--- src/rtl/serial_frame_rx_if.sv ---
// serial_frame_rx_if: serial line plus the parallel-word result side of the receiver.
interface serial_frame_rx_if #(
    parameter int DATA_W = 8
);
    logic              rx;
    logic [DATA_W-1:0] data;
    logic              valid;
    logic              frame_err;
    logic              busy;

    modport master (output rx, input data, valid, frame_err, busy);
    modport slave  (input rx, output data, valid, frame_err, busy);
endinterface

--- src/rtl/serial_frame_rx.sv ---
// serial_frame_rx: start/data/stop framed serial receiver with mid-bit sampling.
module serial_frame_rx #(
    parameter int DATA_W = 8,
    parameter int DIV    = 4
) (
    input  logic              clk,
    input  logic              rst_n,
    serial_frame_rx_if.slave  link
);
    localparam int CW = $clog2(DIV);
    localparam int IW = $clog2(DATA_W + 1);

    typedef enum logic [2:0] {IDLE, START, DATA, STOP, BREAK} state_t;

    state_t            state_q, state_d;
    logic              sync_q, rx_s_q, rx_prev_q;
    logic [CW-1:0]     cnt_q, cnt_d;
    logic [IW-1:0]     idx_q, idx_d;
    logic [DATA_W-1:0] sh_q, sh_d, data_q, data_d;
    logic              valid_q, valid_d, err_q, err_d, busy_q, busy_d;
    logic              fall, last, half;

    assign fall = !rx_s_q && rx_prev_q;
    assign last = cnt_q == CW'(DIV - 1);
    assign half = cnt_q == CW'(DIV / 2 - 1);

    always_ff @(posedge clk or negedge rst_n) begin
        if (!rst_n) begin
            state_q   <= IDLE;
            sync_q    <= 1'b1;
            rx_s_q    <= 1'b1;
            rx_prev_q <= 1'b1;
            cnt_q     <= '0;
            idx_q     <= '0;
            sh_q      <= '0;
            data_q    <= '0;
            valid_q   <= 1'b0;
            err_q     <= 1'b0;
            busy_q    <= 1'b0;
        end else begin
            state_q   <= state_d;
            sync_q    <= link.rx;
            rx_s_q    <= sync_q;
            rx_prev_q <= rx_s_q;
            cnt_q     <= cnt_d;
            idx_q     <= idx_d;
            sh_q      <= sh_d;
            data_q    <= data_d;
            valid_q   <= valid_d;
            err_q     <= err_d;
            busy_q    <= busy_d;
        end
    end

    always_comb begin
        state_d = state_q;
        cnt_d   = cnt_q + 1'b1;
        idx_d   = idx_q;
        sh_d    = sh_q;
        case (state_q)
            IDLE: begin
                cnt_d = '0;
                if (fall) state_d = START;
            end
            START: if (half) begin
                cnt_d   = '0;
                idx_d   = '0;
                state_d = rx_s_q ? IDLE : DATA;
            end
            DATA: if (last) begin
                cnt_d = '0;
                idx_d = idx_q + 1'b1;
                sh_d  = (sh_q & ~(DATA_W'(1) << idx_q)) | (DATA_W'(rx_s_q) << idx_q);
                if (idx_q == IW'(DATA_W - 1)) state_d = STOP;
            end
            STOP: if (last) begin
                cnt_d   = '0;
                state_d = rx_s_q ? IDLE : BREAK;
            end
            BREAK: begin
                cnt_d = '0;
                if (rx_s_q) state_d = IDLE;
            end
            default: state_d = IDLE;
        endcase
    end

    // Strobes fire in the cycle after the stop sample; busy mirrors the state being entered.
    always_comb begin
        valid_d = state_q == STOP && last && rx_s_q;
        err_d   = state_q == STOP && last && !rx_s_q;
        data_d  = valid_d ? sh_q : data_q;
        busy_d  = state_d != IDLE;
    end

    assign link.data      = data_q;
    assign link.valid     = valid_q;
    assign link.frame_err = err_q;
    assign link.busy      = busy_q;
endmodule
--- src/flat_wrapper.sv ---
// flat-port wrapper written by rule: the top's interface ports become plain ports
module serial_frame_rx_flat 
#(
    parameter int DATA_W = 8,
    parameter int DIV    = 4
)
  (clk, rst_n, link_rx, link_data, link_valid, link_frame_err, link_busy);
  serial_frame_rx_if #(.DATA_W(DATA_W)) link_i ();
  input  logic clk;
  input  logic rst_n;
  input wire logic [$bits(link_i.rx)-1:0] link_rx;
  output wire logic [$bits(link_i.data)-1:0] link_data;
  output wire logic [$bits(link_i.valid)-1:0] link_valid;
  output wire logic [$bits(link_i.frame_err)-1:0] link_frame_err;
  output wire logic [$bits(link_i.busy)-1:0] link_busy;
  assign link_i.rx = link_rx;
  assign link_data = link_i.data;
  assign link_valid = link_i.valid;
  assign link_frame_err = link_i.frame_err;
  assign link_busy = link_i.busy;
  serial_frame_rx #(.DATA_W(DATA_W), .DIV(DIV)) u_core (.clk(clk), .rst_n(rst_n), .link(link_i));
endmodule
--- config.mk ---
export PLATFORM = ihp-sg13g2
export DESIGN_NAME = serial_frame_rx_flat
export DESIGN_NICKNAME = d
export VERILOG_FILES = /design/src/rtl/serial_frame_rx_if.sv /design/src/rtl/serial_frame_rx.sv /design/src/flat_wrapper.sv
export SDC_FILE = /design/constraint.sdc
export NUM_CORES = 1
export LEC_CHECK = 0
export BUFFER_PORTS_ARGS = -buffer_cell sg13g2_buf_4
export CELL_PAD_IN_SITES_DETAIL_PLACEMENT = 0
export CELL_PAD_IN_SITES_GLOBAL_PLACEMENT = 1
export CORE_MARGIN = 25
export CORE_UTILIZATION = 45
export CTS_BUF_LIST = sg13g2_buf_4 sg13g2_buf_8 sg13g2_buf_16
export DETAILED_ROUTE_END_ITERATION = 8
export GPL_TIMING_DRIVEN = 0
export PLACE_DENSITY = 0.74
export SYNTH_ARGS = -nofsm -noshare
export SYNTH_HDL_FRONTEND = slang
export SYNTH_SLANG_ARGS = --single-unit
--- constraint.sdc ---
create_clock -name clk -period 1.3 [get_ports clk]
set_input_delay 0 -clock clk [delete_from_list [all_inputs] [get_ports clk]]
set_output_delay 0 -clock clk [all_outputs]
set_load 0.05 [all_outputs]
--- ihp-sg13g2_excerpts/config.mk ---
# Some lines of ihp-sg13g2/config.mk
# A value set with ?= is a default, which the design's own settings replace.
export DONT_USE_CELLS += \
sg13g2_lgcp_1 \
sg13g2_sighold \
sg13g2_slgcp_1 \
sg13g2_dfrbp_2
export CORE_MARGIN ?= 17.5
export PLACE_DENSITY ?= 0.65
export MIN_ROUTING_LAYER    ?= Metal2
export MAX_ROUTING_LAYER    ?= Metal5
--- ihp-sg13g2_excerpts/tech.lef ---
# Some lines of ihp-sg13g2/lef/sg13g2_tech.lef
LAYER Metal1
  TYPE ROUTING ;
  DIRECTION HORIZONTAL ;
  PITCH 0.42 ;
  WIDTH 0.16 ;
END Metal1
LAYER Metal2
  TYPE ROUTING ;
  DIRECTION VERTICAL ;
  PITCH 0.48 ;
  WIDTH 0.20 ;
END Metal2
LAYER Metal3
  TYPE ROUTING ;
  DIRECTION HORIZONTAL ;
  PITCH 0.42 ;
  WIDTH 0.20 ;
END Metal3
LAYER Metal4
  TYPE ROUTING ;
  DIRECTION VERTICAL ;
  PITCH 0.48 ;
  WIDTH 0.20 ;
END Metal4
LAYER Metal5
  TYPE ROUTING ;
  DIRECTION HORIZONTAL ;
  PITCH 0.42 ;
  WIDTH 0.20 ;
END Metal5
# Some lines of ihp-sg13g2/lef/sg13g2_stdcell.lef
SITE CoreSite
  CLASS CORE ;
  SIZE 0.48 BY 3.78 ;
END CoreSite
--- ihp-sg13g2_excerpts/setRC.tcl ---
# Some lines of ihp-sg13g2/setRC.tcl
# kohm/um and pF/um, for estimates until the routed wires are extracted.
set_layer_rc -layer Metal2 -resistance 2.53519E-03 -capacitance 1.69121E-04
set_layer_rc -layer Metal3 -resistance 1.54329E-03 -capacitance 1.82832E-04
set_layer_rc -layer Metal4 -resistance 6.31424E-04 -capacitance 1.66454E-04
set_layer_rc -layer Metal5 -resistance 6.84051E-04 -capacitance 8.57431E-05
set_wire_rc -signal -resistance 2.07259E-03 -capacitance 1.73072E-04
set_wire_rc -clock -resistance 2.48603E-03 -capacitance 1.44812E-04
--- ihp-sg13g2_excerpts/cells.lib ---
/* Excerpt of the cell library that the flow read, with its values unchanged. It holds, for a
   selection of cell families, the type with the most total area after synthesis of the first run.
   Some cells of the worst setup path after synthesis of the first run are included. Some of that
   path's arcs have their delay table, with only the index points near the path's slews and loads.
   Where several tables fit an arc's edges, the slowest sets its delay; tables that set no delay on
   this path are left out. Other cells, attributes and tables are omitted. */
/* ihp-sg13g2/lib/sg13g2_stdcell_typ_1p20V_25C.lib */
library (sg13g2_stdcell_typ_1p20V_25C) {
  delay_model : table_lookup;
  capacitive_load_unit (1,pf);
  leakage_power_unit : "1pW";
  time_unit : "1ns";
  voltage_unit : "1V";
  nom_temperature : 25;
  nom_voltage : 1.2;
  operating_conditions (sg13g2_stdcell_typ_1p20V_25C) {
    process : 1;
    temperature : 25;
    voltage : 1.2;
  }
  lu_table_template (TIMING_DELAY_7x7ds1) {
    variable_1 : input_net_transition;
    variable_2 : total_output_net_capacitance;
  }
  cell (sg13g2_a21oi_1) {
    area : 9.072;
    cell_leakage_power : 114.477;
    pin (Y) {
      direction : "output";
      function : "!((A1*A2)+B1)";
      max_capacitance : 0.3;
    }
    pin (A1) {
      direction : "input";
      capacitance : 0.00301392;
      rise_capacitance : 0.00298592;
      fall_capacitance : 0.00304192;
    }
    pin (A2) {
      direction : "input";
      capacitance : 0.00304949;
      rise_capacitance : 0.00309582;
      fall_capacitance : 0.00300316;
    }
    pin (B1) {
      direction : "input";
      capacitance : 0.00287829;
      rise_capacitance : 0.0029488;
      fall_capacitance : 0.00280779;
    }
  }
  cell (sg13g2_dfrbpq_1) {
    area : 48.9888;
    cell_leakage_power : 510.516;
    pin (Q) {
      direction : "output";
      function : "IQ";
      max_capacitance : 0.3;
      timing () {
        related_pin : "CLK";
        timing_sense : non_unate;
        timing_type : rising_edge;
        cell_rise (TIMING_DELAY_7x7ds1) {
          index_1 ("0.0186, 0.0966");
          index_2 ("0.001, 0.0234");
          values ( \
            "0.156312, 0.221556", \
            "0.193883, 0.259702" \
          );
        }
      }
    }
    pin (CLK) {
      direction : "input";
      capacitance : 0.00276968;
      rise_capacitance : 0.00296935;
      fall_capacitance : 0.00253673;
    }
    pin (D) {
      direction : "input";
      capacitance : 0.00141962;
      rise_capacitance : 0.00140953;
      fall_capacitance : 0.00142972;
    }
    pin (RESET_B) {
      direction : "input";
      capacitance : 0.00508666;
      rise_capacitance : 0.00509659;
      fall_capacitance : 0.00507838;
    }
    ff (IQ,IQN) {
      clear : "RESET_B'";
      clocked_on : "CLK";
      next_state : "D";
    }
  }
  cell (sg13g2_mux2_1) {
    area : 18.144;
    cell_leakage_power : 246.339;
    pin (X) {
      direction : "output";
      function : "(!S*A0)+(S*A1)";
      max_capacitance : 0.3;
      timing () {
        related_pin : "S";
        timing_sense : negative_unate;
        timing_type : combinational;
        when : "(A0 * !A1)";
        cell_fall (TIMING_DELAY_7x7ds1) {
          index_1 ("0.0186, 0.0966, 0.174, 0.3294");
          index_2 ("0.001, 0.0234, 0.039");
          values ( \
            "0.138607, 0.204684, 0.240811", \
            "0.171992, 0.237997, 0.274246", \
            "0.193266, 0.259153, 0.295551", \
            "0.223782, 0.289763, 0.326061" \
          );
        }
      }
    }
    pin (A0) {
      direction : "input";
      capacitance : 0.00278055;
      rise_capacitance : 0.00282301;
      fall_capacitance : 0.00273808;
    }
    pin (A1) {
      direction : "input";
      capacitance : 0.00288461;
      rise_capacitance : 0.0029269;
      fall_capacitance : 0.00284232;
    }
    pin (S) {
      direction : "input";
      capacitance : 0.00505031;
      rise_capacitance : 0.00509659;
      fall_capacitance : 0.00500403;
    }
  }
  cell (sg13g2_nand4_1) {
    area : 10.8864;
    pin (Y) {
      direction : "output";
      function : "!(A*B*C*D)";
      max_capacitance : 0.3;
      timing () {
        related_pin : "D";
        timing_sense : negative_unate;
        timing_type : combinational;
        cell_fall (TIMING_DELAY_7x7ds1) {
          index_1 ("0.0186, 0.0966, 0.174");
          index_2 ("0.001, 0.0234");
          values ( \
            "0.0829563, 0.26089", \
            "0.108794, 0.289985", \
            "0.1265, 0.313436" \
          );
        }
      }
    }
    pin (A) {
      direction : "input";
      capacitance : 0.00287103;
      rise_capacitance : 0.00290247;
      fall_capacitance : 0.00283958;
    }
    pin (B) {
      direction : "input";
      capacitance : 0.00301034;
      rise_capacitance : 0.00310698;
      fall_capacitance : 0.00291369;
    }
    pin (C) {
      direction : "input";
      capacitance : 0.00302907;
      rise_capacitance : 0.00313842;
      fall_capacitance : 0.00291972;
    }
    pin (D) {
      direction : "input";
      capacitance : 0.00299934;
      rise_capacitance : 0.00312127;
      fall_capacitance : 0.00287742;
    }
  }
  cell (sg13g2_nor2b_1) {
    area : 9.072;
    pin (Y) {
      direction : "output";
      function : "!(A+!B_N)";
      max_capacitance : 0.3;
      timing () {
        related_pin : "B_N";
        timing_sense : positive_unate;
        timing_type : combinational;
        cell_rise (TIMING_DELAY_7x7ds1) {
          index_1 ("0.0966, 0.174");
          index_2 ("0.001, 0.0234");
          values ( \
            "0.105429, 0.236985", \
            "0.126989, 0.258726" \
          );
        }
      }
    }
    pin (A) {
      direction : "input";
      capacitance : 0.00292348;
      rise_capacitance : 0.00299738;
      fall_capacitance : 0.00284958;
    }
    pin (B_N) {
      direction : "input";
      capacitance : 0.00226593;
      rise_capacitance : 0.00229613;
      fall_capacitance : 0.00223574;
    }
  }
  cell (sg13g2_nor4_1) {
    area : 10.8864;
    pin (Y) {
      direction : "output";
      function : "!(A+B+C+D)";
      max_capacitance : 0.3;
      timing () {
        related_pin : "D";
        timing_sense : negative_unate;
        timing_type : combinational;
        cell_rise (TIMING_DELAY_7x7ds1) {
          index_1 ("0.0966, 0.174");
          index_2 ("0.001, 0.0234");
          values ( \
            "0.0957404, 0.36616", \
            "0.114737, 0.393262" \
          );
        }
      }
    }
    pin (A) {
      direction : "input";
      capacitance : 0.00298675;
      rise_capacitance : 0.0029524;
      fall_capacitance : 0.00302109;
    }
    pin (B) {
      direction : "input";
      capacitance : 0.003003;
      rise_capacitance : 0.00299387;
      fall_capacitance : 0.00301212;
    }
    pin (C) {
      direction : "input";
      capacitance : 0.00297233;
      rise_capacitance : 0.00298617;
      fall_capacitance : 0.00295848;
    }
    pin (D) {
      direction : "input";
      capacitance : 0.00283259;
      rise_capacitance : 0.00292446;
      fall_capacitance : 0.00274073;
    }
  }
}
Yosys cells after proc, flatten, opt, wreduce, memory -nomap -nowiden --
Cells that the tools add are included.
Cells by class: $add $sub $neg 2, multiply operators 0, divide/modulo/power cells 0, magnitude comparators 0, equal/unequal tests 9, shifts and indexed selects 2, multiplexer cells 15, bitwise logic cells 3, reduce and logical (&&, ||, !) cells 12
Operators with widths (count):
- $mux W3 | 7
- $pmux W3 S5 | 1
- $and A8 B8 Y8 | 1
- $mux W4 | 2
- $not A8 Y8 | 1
- $or A8 B8 Y8 | 1
- $pmux W4 S2 | 1
- $shl A1 B4 Y8 | 1
- $shl A1 B4 Y8 const A | 1
- $eq A3 B2 Y1 const B | 2
- $mux W2 | 3
- $pmux W2 S3 | 1
- $add A4 B1 Y4 const B | 1
- $eq A4 B3 Y1 const B | 1
- $logic_and A1 B1 Y1 | 4
- $ne A2 B1 Y1 const B | 2
- $reduce_or A2 Y1 | 2
- $eq A3 B1 Y1 const B | 1
- $eq A3 B3 Y1 const B | 1
- $logic_not A3 Y1 | 1
- $reduce_and A3 Y1 | 1
- $reduce_bool A3 Y1 | 1
- $add A2 B1 Y2 const B | 1
- $eq A2 B1 Y1 const B | 1
- other kinds (4) | 4
Word-level totals: register bits 31, bits in latches 0, memory bits (writable) 0, ROM bits 0, output and inout port bits 11, logic and storage cells 54, memories 0

Depth between registers and ports, before layout --
Gate-level depths: netlist of the first run.
word-level depth 5, mapped depth 5, gate-level depth less buffers 4

Least setup slack after synthesis of the first run --
Ideal clock, no wire load.
kind reg2reg, from reg u_core.cnt_q[0], to reg u_core.sh_q[0], setup time 0.122 ns, data arrival time 0.853 ns, required time 1.178 ns, path slack 0.325 ns, stages on the path, launching flop included 5, path buffers 0, cell sequence dfrbpq_1 -> nor2b_1 -> nand4_1 -> nor4_1 -> mux2_1
On the way: cells in the longest elaborated chain, start to end 2
Ends and longest elaborated chain:
- from (decl) | line serial_frame_rx.sv:17 | logic [CW-1:0] cnt_q, cnt_d;
- from (signal assigned) | line serial_frame_rx.sv:45 | cnt_q <= cnt_d;
- $eq A2 B2 Y1 | line serial_frame_rx.sv:24 | assign last = cnt_q == CW'(DIV - 1);
- $reduce_and A2 Y1 (no line)
- to (signal assigned) | line serial_frame_rx.sv:35 | sh_q <= '0;
- to (signal assigned) | line serial_frame_rx.sv:47 | sh_q <= sh_d;
- to (decl) | line serial_frame_rx.sv:19 | logic [DATA_W-1:0] sh_q, sh_d, data_q, data_d;
No other way between the ends. A chain may end at the register's enable or synchronous reset.

Worst setup path after layout of the first run --
from reg u_core.state_q[2], to reg u_core.data_q[3] (netlist: u_core.link.data[3])
On the way: cells in the longest elaborated chain, start to end 3
Ends and longest elaborated chain:
- from (decl) | line serial_frame_rx.sv:15 | state_t state_q, state_d;
- from (signal assigned) | line serial_frame_rx.sv:41 | state_q <= state_d;
- $eq A3 B2 Y1 | line serial_frame_rx.sv:90 | valid_d = state_q == STOP && last && rx_s_q;
- $logic_and A1 B1 Y1 (2 in a row) | line serial_frame_rx.sv:90
- named net u_core.valid_d | line serial_frame_rx.sv:20 | logic valid_q, valid_d, err_q, err_d, busy_q, busy_d;
- to (signal assigned) | line serial_frame_rx.sv:48 | data_q <= data_d;
- to (decl) | line serial_frame_rx.sv:19
The timed path passes the listed nets, and every way through them passes these cells.

Use of the excerpt's cells after synthesis of the first run --
Cells by type:
- dfrbpq_1 | count 31, area of all instances 1518.7 sq um
- mux2_1 | count 16, area of all instances 290.3 sq um
- a21oi_1 | count 9, area of all instances 81.6 sq um
- nand4_1 | count 2, area of all instances 21.8 sq um
- nor4_1 | count 2, area of all instances 21.8 sq um
- nor2b_1 | count 2, area of all instances 18.1 sq um
- types not in the excerpt (17) | count 61, area of all instances 553.4 sq um
- total | count 123, area of all instances 2505.6 sq um

Slew, load and delay along the worst setup path after synthesis of the first run --
Ideal clock, no wire load.
Start of the path: kind reg2reg, clock arrival at the launching flip-flop 0.0000 ns
Arc by arc:
- dfrbpq_1 | pins CLK -> Q, edge in and out rise -> rise, input slew 0.0000 ns, load 0.0225 pF, cell delay 0.2097 ns, arrival at the output 0.2097 ns
- nor2b_1 | pins B_N -> Y, edge in and out rise -> rise, input slew 0.0995 ns, load 0.0057 pF, cell delay 0.1337 ns, arrival at the output 0.3434 ns
- nand4_1 | pins D -> Y, edge in and out rise -> fall, input slew 0.0747 ns, load 0.0087 pF, cell delay 0.1634 ns, arrival at the output 0.5068 ns
- nor4_1 | pins D -> Y, edge in and out fall -> rise, input slew 0.1348 ns, load 0.0051 pF, cell delay 0.1553 ns, arrival at the output 0.6621 ns
- mux2_1 | pins S -> X, edge in and out rise -> fall, input slew 0.1593 ns, load 0.0014 pF, cell delay 0.1905 ns, arrival at the output 0.8526 ns
At the end point: data arrival time 0.8526 ns, required time 1.1778 ns, path slack 0.3252 ns

==> results of run 1 <==
-- worst min-delay path by stage --
stage,start,end,depth (start not counted)
2_1_floorplan,link_rx,u_core.sync_q,1
3_3_place_gp,link_rx,u_core.sync_q,2
3_5_place_dp,link_rx,u_core.sync_q,2
4_1_cts,rst_n,u_core.idx_q[2],2
5_1_grt,rst_n,u_core.idx_q[2],2
6_report,rst_n,u_core.idx_q[2],2
-- per-layer routing --
metal / GRT usage [%] / vias to the layer above / wire length [µm]
Metal4: 0 / 2 / 38
Metal5: 0 / - / 14
Metal1: - / 521 / -
Metal2: 8.60 / 404 / 1950
Metal3: 5.97 / 9 / 1600
-- area by class of cell --
class                           instances  area, µm²  share of cell area [%]
Sequential cell                        31       1520                    51.6
Multi-Input combinational cell         80        904                    30.7
Timing Repair Buffer                   25        288                    9.81
Clock buffer                            9        131                    4.44
Buffer                                  4       50.8                    1.73
Inverter                                8       43.5                    1.48
Clock inverter                          1       5.44                   0.185
-- cell usage in the layout (no fill, tap or decap), types with 5 or more instances in the layout --
cell / instances
dfrbpq_1: 31
buf_4: 22
mux2_1: 16
nor2_1: 10
inv_1: 9
a21oi_1: 9
buf_1: 9
nand2_1: 8
nand2b_1: 6
buf_2: 5
nor3_1: 5
-- flip-flops by register name (all words and copies together) (netlist names) --
| register | cells |
|---|---|
| u_core.rx_s_q | 1 |
| u_core.cnt_q | 2 |
| u_core.sync_q | 1 |
| u_core.sh_q | 8 |
| u_core.link.frame_err | 1 |
| u_core.link.valid | 1 |
| u_core.link.data | 8 |
| u_core.idx_q | 4 |
| u_core.state_q | 3 |
| u_core.rx_prev_q | 1 |
| u_core.link.busy | 1 |
-- kinds of logic after synthesis --
kind of cell | count (synthesis) | synth area share (%)
compound gates | 14 | 5.14
buf+inv | 12 | 3.77
flops | 31 | 60.6
mux | 16 | 11.6
simple gates | 50 | 18.9
-- timing repair --
item / CTS / global route
resized for setup: 0 / 3
hold buffers: 1 / 0
endpoints found under the setup margin: 0 / 10
hold endpoints to repair: 1 / 0
-- per-stage QoR --
stage	total power, µW	worst slack, ps	instances	hold slack [ps]
after floorplan	2120	325	123	50.8
after global placement	2270	196	136	126
after detailed placement	2320	48.0	147	124
after CTS	2790	28.8	158	69.3
after global routing	2930	10.0	158	56.9
final	2780	96.0	158	69.4
-- power groups by stage --
stage               registers [µW]  clock network (µW)  logic [µW]
finish                        1660                 464         651
global route                  1680                 527         722
CTS                           1670                 478         642
detailed placement            1680                   0         638
global placement              1680                   0         598
floorplan                     1720                   0         404
==> summary.md, run 1 <==
| Metric | Value |
|---|---|
| Average routed wire per standard cell | 22.8 µm |
| Post-Syn Area | 2510 µm² |
| Total number of vias | 936 |
| Post-DP HPWL | between 2000 and 3000 µm |
| Tap Count | 0 |
| Sequential area share after synthesis | 60.6% |
| Mapped Cells | around 120 |
| Num rows | 19 |
| Share of post-route cells with drive strength above 1 | between 20 and 25% |
| Post-synth top area share | 60.6% |
| Worst path max stage delay | 240 ps |
| Overall Global Routing Usage | 3.57% |
| Max-slew violation count | 0 |
| Worst path cell trace | nand2b_2 -> buf_1 -> nor3_1 -> buf_2 -> buf_2 -> mux2_1 |
| Final Cell Area | roughly 2900 µm² |
| Final WL | 3610 µm |
| Routed Antenna Nets | 0 |
| Worst-Skew Late Latency | 220 ps |
| Final net count | 162 |
| Vias in the first global route | 1015 |
| Setup crit end | u_core.link.data[3] |
| FF-to-FF path depth | 6 |
| Top delay family on crit path | buffers and inverters |
| Sw Ratio | between 20% and 30% |
| Max-fanout violation count | 0 |
| Worst-path clk slew | 30 ps |
| Post-Synthesis Net Count | 126 |
| Reg power frac | 59.9% |
| TritonCTS buffer count | 9 |
| RSZ-0062 raised after global routing | no |
| Critical path startpoint | u_core.state_q[2] |
| Worst flop-to-flop path startpoint | u_core.state_q[2] |
| Diode count | 0 |
| Setup slack, reg-to-reg | 100 ps |
| Final Core Density | a little under three fifths |
| Clock Power Share | 16.7% |
| VDD IR max | 7060 µV |
| Power Dens Cells | 944 nW/µm² |
| Fmax | 831 MHz |
| Post-route DRC | 0 |
| Yosys Warn Count | 1 |
| Distinct cells, synth | 23 |
| Combinational share of power | 23.4% |
| Die Wd | 125 µm |
| First-pass GRT wire length | just under 6000 µm |
| Initial antenna violation count | 0 |
| Critical R2R Capture | u_core.link.data[3] |
| Top Ports | 14 |
| Area Overhead vs Synth | 17.4% |
| Crit path top cell by count | buf_2 |
| Synth cell count leaders | 31 x dfrbpq_1, 16 x mux2_1, 10 x nor2_1 |
| Post-DP Area | 2770 µm² |
| CTS root buf | buf_4 |
| DR iter-0 viols | 61 |
| CTS tree | built |
| Grt ovf | 0 |
| Slowest cell on the critical path | dfrbpq_1 |
| Total Die Area | 15500 µm² |
| Most common flop cell mapped by yosys | dfrbpq_1 |
| Power Internal | 2120 µW |
| CP arrival | 1300 ps |
| Worst-path maximum fanout | 8 |
| Worst Max-Slew Pin Slew | between 200 and 250 ps |
| #FFs+latches synth | 31 |
| Post-CTS Setup Bufs | 0 |
| First-pass DRT Iterations | 4 |
| Longest Clk Path Bufs | 2 |
| CORE AREA | between 5000 and 6000 µm² |
| CP Buf/Inv Count | 3 |
| Most common cell in the netlist | dfrbpq_1 |
| Die H | 125 µm |
| Final min period | ~1200 ps |
| Status | completed |
| IO buf count | 13 |
| Vias per cell | 5.92 |
| Stages on the worst setup path | 6 |
| Leakage | 0.164 µW |
| Final Setup Violations | 0 |
| Largest net degree at the start of global routing | 9 |
| CP startpoint kind | flip-flop |
| Final Wtd Congestion | 0.488 |
| CTS H-Tree Depth | 3 |
| Fin Clk Skew | 5.69 ps |
| Biggest area consumer among synthesized cells | dfrbpq_1 |
| Synth area leaders | dfrbpq_1 61%, mux2_1 12%, a21oi_1 3.3% |
| Hold Crit Class | in2async |
| # clock sinks | 31 |
| Rel. slew slack | 90.8% |
| MaxCap Viol Count | 0 |
| Fin Setup TNS | 0 ps |
| Final period util | 92.6% |
| Sw power | between 600 and 700 µW |
| Final hold viol count | 0 |
| Filler cells | 289 |
| Initial Utilization | 47.2% |
| Setup Crit Path Kind | reg2reg |
| Avg Cell Area, Syn | about 20 µm² |
| Worst EP required | 1400 ps |
| Worst setup EP type | flip-flop |
No activity file was read; power rests on OpenSTA's default activity.
==> run 2: changes to the inputs <==
--- a/config.mk
+++ b/config.mk
@@ -12,7 +12,7 @@
 export CORE_UTILIZATION = 45
 export CTS_BUF_LIST = sg13g2_buf_4 sg13g2_buf_8 sg13g2_buf_16
 export DETAILED_ROUTE_END_ITERATION = 8
-export GPL_TIMING_DRIVEN = 0
+export GPL_TIMING_DRIVEN = 1
 export PLACE_DENSITY = 0.74
 export SYNTH_ARGS = -nofsm -noshare
 export SYNTH_HDL_FRONTEND = slang
==> run 2 against run 1 <==
  * Sequential power is essentially flat
  * Global-route usage is essentially flat
  * Total power shrank 1.5%
  * Sequential share of layout area grew 0.71 points
  * Register-to-register slack gained 70 ps
  * Largest power group unchanged
==> summary.md, run 2 (synthesized netlist as in run 1, its figures left out) <==
| Metric | Value |
|---|---|
| Num rows | 19 (unchanged) |
| Worst flop-to-flop path startpoint | u_core.state_q[2] |
| Die H | 125 µm (unchanged) |
| Overall Global Routing Usage | 3.54% (-0.032 points) |
| Metal3 WL | 1740 µm (+9.0%) |
| TritonCTS buffer count | 9 (unchanged) |
| Fmax | 881 MHz (+6.1%) |
| Worst Setup Slack, final | 165 ps (+68.8 ps) |
| Fin Setup TNS | 0 ps (unchanged) |
| Average routed wire per standard cell | 23.2 µm (+1.4%) |
| Most frequent cells in the layout | 31 x dfrbpq_1, 22 x buf_4, 16 x mux2_1 |
| Worst-Skew Late Latency | 220 ps (about the same) |
| Post-DP HPWL | 2670 µm (-4.0%) |
| Power Dens Cells | 942 nW/µm² (-0.17%) |
| Final min period | 1140 ps (-68.8 ps) |
| Worst-path maximum fanout | 6 (-2) |
| Final net count | 160 (-1.2%) |
| Vias in the first global route | 1024 (+0.89%) |
| RSZ-0062 raised after global routing | no |
| Fin Clk Skew | 5.51 ps (-0.179 ps) |
| Metal4 WL | 24 µm (-37%) |
| Hold Path Stages | 0 |
| Commonest non-fill, non-tap cell in the layout | dfrbpq_1 |
| Placed Cells | 144 (-2.0%) |
| Top Ports | 14 (unchanged) |
| Area Overhead vs Synth | 15.8% |
| Max-slew violation count | 0 (unchanged) |
| Worst path cell trace | nand2b_2 -> buf_1 -> or4_1 -> nor3_2 -> mux2_1 |
| Tap Count | 0 (unchanged) |
| VDD IR max | 10500 µV (+48%) |
| First-pass GRT wire length | 5870 µm (-1.2%) |
| Grt ovf | 0 (unchanged) |
| CP startpoint kind | flip-flop |
| Worst path max stage delay | 240 ps (about the same) |
| Final Wtd Congestion | 0.489 (+0.14%) |
| Metal2 Wirelength | 1840 µm (-5.6%) |
| Die Wd | 125 µm (unchanged) |
| Max-fanout violation count | 0 (unchanged) |
| Final hold viol count | 0 (unchanged) |
| Diode count | 0 (unchanged) |
| FF-to-FF path depth | 5 (-1) |
| Final WL | 3610 µm (+0.14%) |
| Total number of vias | 960 (+2.6%) |
| Place WS | 163 ps (+115 ps) |
| Non-Filler Instances | 156 (-1.3%) |
| CORE AREA | 5310 µm² (unchanged) |
| Initial antenna violation count | 0 (unchanged) |
| CP arrival | 1240 ps (-60 ps) |
| Hold Crit Class | reg2reg |
| Longest Clk Path Bufs | 2 (unchanged) |
| First-pass DRT Iterations | 4 (unchanged) |
| Critical R2R Capture | u_core.sh_q[1] |
| Hold Path Sink | u_core.rx_s_q |
| # clock sinks | 31 (unchanged) |
| Setup slack, reg-to-reg | 160 ps (+70 ps) |
| Leakage | 0.166 µW (+1.3%) |
| CTS root buf | buf_4 |
| Final period util | 87.3% (-5.3 points) |
| Setup Crit Path Kind | reg2reg |
| CTS H-Tree Depth | 3 (unchanged) |
| Initial Utilization | 47.2% (unchanged) |
| Total Die Area | 15500 µm² (unchanged) |
| Rel. slew slack | 90.6% (-0.16 points) |
| IO buf count | 13 (unchanged) |
| Status | completed |
| Share of post-route cells with drive strength above 1 | 16.7% (-3.6 points) |
| Final Setup Violations | 0 (unchanged) |
| Worst setup EP type | flip-flop |
| MaxCap Viol Count | 0 (unchanged) |
| Worst Max-Slew Pin Slew | 235 ps (+4.05 ps) |
| DR iter-0 viols | 60 (-1.6%) |
| Slowest cell on the critical path | or4_1 |
| Worst Min Path Start | u_core.sync_q |
| Post-CTS Resized | 0 (unchanged) |
| CTS tree | built |
| Vias per cell | 6.15 (+3.9%) |
| Largest net degree at the start of global routing | 9 (unchanged) |
| Post-route DRC | 0 (unchanged) |
| Hold WS | 194 ps (+125 ps) |
| Routed Antenna Nets | 0 (unchanged) |
| Worst-path clk slew | 40 ps (about the same) |
| Worst EP required | 1400 ps (about the same) |
-- run 2: cell types whose count changed in the layout (fill, tap and decap cells not counted), sizes merged --
cell,change
buf,-3
dlygate4sd3,+1
-- run 2: worst max-delay path by stage --
| stage | from | to | slack (ps) | cells past startpoint |
|---|---|---|---|---|
| finish | u_core.state_q[2] | u_core.sh_q[1] | 160 | 5 |
| global route | u_core.cnt_q[0] | u_core.link.data[1] | 60 | 5 |
| CTS | u_core.cnt_q[0] | u_core.link.data[0] | 150 | 5 |
| detailed placement | u_core.cnt_q[0] | u_core.link.data[0] | 160 | 5 |
| global placement | u_core.state_q[2] | u_core.sh_q[5] | 190 | 5 |
| floorplan | u_core.cnt_q[0] | u_core.sh_q[0] | 330 | 4 |
-- run 2: metrics by stage --
stage | total power (µW) | cell area, µm² | utilization [%]
2_1_floorplan | 2120 | 2510 | -
3_3_place_gp | 2260 | 2730 | 51.5
3_5_place_dp | 2270 | 2730 | 51.5
4_1_cts | 2740 | 2900 | 54.6
5_1_grt | 2870 | 2900 | 54.6
6_report | 2730 | 2900 | 54.6
-- run 2: area by class of cell --
type / count / area, µm²
repair buffers: 27 / 310
flip-flops and latches: 31 / 1520
multi-input cells: 80 / 893
fillers: 289 / 2410
clock buffers: 9 / 131
clock inverters: 1 / 5.44
inverters: 8 / 43.5
-- run 2: per-layer routing --
metal | GRT usage (%) | share of wire (%)
Metal2 | 8.19 | 51
Metal3 | 6.18 | 48
Metal4 | 0 | 0.66
Metal5 | 0 | 0
-- run 2: power by group --
part | switching [µW] | internal [µW] | total (µW)
combinational | 330 | 256 | 586
clock | 216 | 255 | 471
sequential | 110 | 1570 | 1680
total | 656 | 2080 | 2730
-- run 2: repair_timing --
action                                 in CTS  in global routing
endpoints found under the hold margin       5                  0
hold buffers                                2                  0
setup buffers                               0                  0
setup endpoints to repair                   0                  0
-- run 2: critical path: cells and delay by family, from the launching register on --
family | cells | cell delay, ps
flops | 1 | 220
simple gates | 3 | 500
buf+inv | 1 | 130
mux | 1 | 170
==> run 3: changes to the inputs <==
--- a/config.mk
+++ b/config.mk
@@ -5,6 +5,8 @@
 export SDC_FILE = /design/constraint.sdc
 export NUM_CORES = 1
 export LEC_CHECK = 0
+export ABC_AREA = 1
+export ABC_CLOCK_PERIOD_IN_PS = 1300
 export BUFFER_PORTS_ARGS = -buffer_cell sg13g2_buf_4
 export CELL_PAD_IN_SITES_DETAIL_PLACEMENT = 0
 export CELL_PAD_IN_SITES_GLOBAL_PLACEMENT = 1
@@ -13,7 +15,7 @@
 export CTS_BUF_LIST = sg13g2_buf_4 sg13g2_buf_8 sg13g2_buf_16
 export DETAILED_ROUTE_END_ITERATION = 8
 export GPL_TIMING_DRIVEN = 1
-export PLACE_DENSITY = 0.74
+export PLACE_DENSITY = 0.77
 export SYNTH_ARGS = -nofsm -noshare
 export SYNTH_HDL_FRONTEND = slang
 export SYNTH_SLANG_ARGS = --single-unit
==> run 3 against run 2 <==
  * Total power is 11% lower
  * Fmax is 6.4% higher
  * Combinational power fell by 33%
  * Clock skew is 1.5 ps higher
  * Clock power decreased by 1%
  * Hold slack lost 0.58 ps
  * Final cell count grew 20%
  * Largest cell class unchanged
==> summary.md, run 3 <==
| Metric | Value |
|---|---|
| Top Ports | 14 (unchanged) |
| Setup Crit Path Kind | reg2reg |
| Total number of vias | 1051 (+9.5%) |
| Biggest area consumer among synthesized cells | dfrbpq_1 |
| Vias per cell | 5.62 (-8.7%) |
| Fmax | 937 MHz (+6.4%) |
| Final Cell Area | 2920 µm² (+0.81%) |
| Fin Setup TNS | 0 ps (unchanged) |
| First-pass GRT wire length | 6460 µm (+10%) |
| Most common flop cell mapped by yosys | dfrbpq_1 |
| Yosys Warn Count | 1 (unchanged) |
| Fin Clk Skew | 6.97 ps (+1.46 ps) |
| CP Buf/Inv Count | 2 (+1) |
| Share of post-route cells with drive strength above 1 | 17.1% (+0.45 points) |
| Post-synth top area share | 59.6% (-0.99 points) |
| Die H | 125 µm (+0.50%) |
| Post-DP Area | 2760 µm² (+0.86%) |
| First-pass DRT Iterations | 4 (unchanged) |
| Initial Utilization | 47.7% (+0.48 points) |
| Most common cell in the netlist | nand2_1 |
| Largest net degree at the start of global routing | 9 (unchanged) |
| Worst EP required | 1400 ps (about the same) |
| Worst-path maximum fanout | 8 (+2) |
| Synth cell count leaders | 33 x nand2_1, 31 x dfrbpq_1, 18 x inv_1 |
| CP arrival | 1170 ps (-70 ps) |
| Worst-path clk slew | 40 ps (about the same) |
| Worst path cell trace | nand2_2 -> inv_1 -> nand2_2 -> buf_1 -> nand2_1 -> nand2_1 -> nand2_1 |
| CTS tree | built |
| Top delay family on crit path | simple AND/OR/NAND/NOR gates |
| Crit path top cell by count | nand2_1 |
| CTS H-Tree Depth | 3 (unchanged) |
| Final hold viol count | 0 (unchanged) |
| Sequential area share after synthesis | 59.6% (-0.99 points) |
| Critical path startpoint | u_core.cnt_q[0] |
| Synth area leaders | dfrbpq_1 60%, nand2_1 9.4%, nand3_1 4.3% |
| Worst setup EP type | flip-flop |
| CTS root buf | buf_4 |
| Post-Syn Area | 2550 µm² (+1.7%) |
| DR iter-0 viols | 51 (-15%) |
| Total Die Area | 15700 µm² (+1.0%) |
| # clock sinks | 31 (unchanged) |
| Mapped Cells | 156 (+27%) |
| CP startpoint kind | flip-flop |
| Slowest cell on the critical path | dfrbpq_1 |
| Post-route DRC | 0 (unchanged) |
| Worst-Skew Late Latency | 220 ps (about the same) |
| Overall Global Routing Usage | 3.81% (+0.27 points) |
| Longest Clk Path Bufs | 2 (unchanged) |
| Final min period | 1070 ps (-68.0 ps) |
| Post-DP HPWL | 2900 µm (+8.6%) |
| Max-fanout violation count | 0 (unchanged) |
| Most frequent cells in the layout | 33 x nand2_1, 31 x dfrbpq_1, 22 x buf_4 |
| Grt ovf | 0 (unchanged) |
| Vias in the first global route | 1077 (+5.2%) |
| Worst path max stage delay | 220 ps (-20 ps) |
| Top Usage Layer GRT | Metal2 |
| Routed Antenna Nets | 0 (unchanged) |
| Worst flop-to-flop path startpoint | u_core.cnt_q[0] |
| MaxCap Viol Count | 0 (unchanged) |
| Avg Cell Area, Syn | 16.3 µm² (-20%) |
| Final net count | 191 (+19%) |
| Grt Metal2 use | 9.73% (+1.5 points) |
| Average routed wire per standard cell | 20.1 µm (-13%) |
| Final Wtd Congestion | 0.494 (+1.0%) |
| VDD IR max | 8450 µV (-19%) |
| Area Overhead vs Synth | 14.8% |
| #FFs+latches synth | 31 (unchanged) |
| Status | completed |
| Final period util | 82.1% (-5.2 points) |
| Power Dens Cells | 831 nW/µm² (-12%) |
| Distinct cells, synth | 19 (-17%) |
| CORE AREA | 5340 µm² (+0.65%) |
| Final Setup Violations | 0 (unchanged) |
| Diode count | 0 (unchanged) |
| Commonest non-fill, non-tap cell in the layout | nand2_1 |
| Num rows | 19 (unchanged) |
| Tot Pwr | 2430 µW (-11%) |
| TritonCTS buffer count | 9 (unchanged) |
| Hold Crit Class | reg2reg |
| Metal3 Usage GRT | 5.95% (-0.23 points) |
| Tap Count | 0 (unchanged) |
| Post-CTS Setup Bufs | 0 (unchanged) |
| Worst Max-Slew Pin Slew | 282 ps (+47.6 ps) |
| Final WL | 3770 µm (+4.3%) |
| Max-slew violation count | 0 (unchanged) |
| Worst Min Path Start | u_core.sync_q |
| Die Wd | 125 µm (+0.50%) |
| IO buf count | 13 (unchanged) |
| Post-Synthesis Net Count | 159 (+26%) |
| Rel. slew slack | 88.7% (-1.9 points) |
| RSZ-0062 raised after global routing | no |
| Metal4 usage | 0% (unchanged) |
| Initial antenna violation count | 0 (unchanged) |
| Leakage | 0.165 µW (-0.79%) |
run 3: changes by cell type after synthesis, sizes merged, moves of 5 or more:
cell	previous run	this run
o21ai	4	12
nand3	4	12
mux2	16	0
nand2b	7	2
inv	8	20
nand2	8	36
nor2	10	19
run 3: final timing paths:
path	to	slack [ps]	cells past startpoint
setup / recovery	u_core.idx_q[1]	230	7
hold reg to reg	u_core.rx_s_q	190	0
setup reg to reg	u_core.idx_q[1]	230	7
max in group asynchronous	u_core.link.valid	540	4
hold / removal	u_core.rx_s_q	190	0
min in group asynchronous	u_core.idx_q[0]	350	2
run 3: per-layer routing:
metal,vias up,wire length [µm]
Metal1,588,-
Metal2,445,1970
Metal3,18,1710
Metal4,0,87
Metal5,-,0
run 3: metrics by stage:
stage	utilization [%]	setup WS, ps	cells	hold WS [ps]
2_1_floorplan	-	450	156	50.8
3_3_place_gp	51.6	265	175	122
3_5_place_dp	51.6	239	175	122
4_1_cts	54.7	231	187	194
5_1_grt	54.7	93.8	187	199
6_report	54.7	233	187	194
run 3: cell type report:
class / count / area, µm²
Clock inverter: 1 / 5.44
Clock buffer: 9 / 131
Fill cell: 301 / 2420
Sequential cell: 31 / 1520
Timing Repair Buffer: 23 / 279
Inverter: 20 / 116
Multi-Input combinational cell: 103 / 875
run 3: kinds of logic (layout without fill, tap and decap cells):
group	count (synthesis)	in the layout	share of synthesized area, %
flops	31	31	59.6
simple gates	83	83	27.2
buf+inv	22	53	6.05
compound gates	20	20	7.12
run 3: power by group:
part	internal, µW	switching (µW)
clock	255	212
sequential	1490	83.7
combinational	135	256
total	1880	551
run 3: what timing repair did:
item | CTS | global route
hold endpoints to repair | 4 | 0
gates resized for setup | 0 | 0
hold buffers | 2 | 0
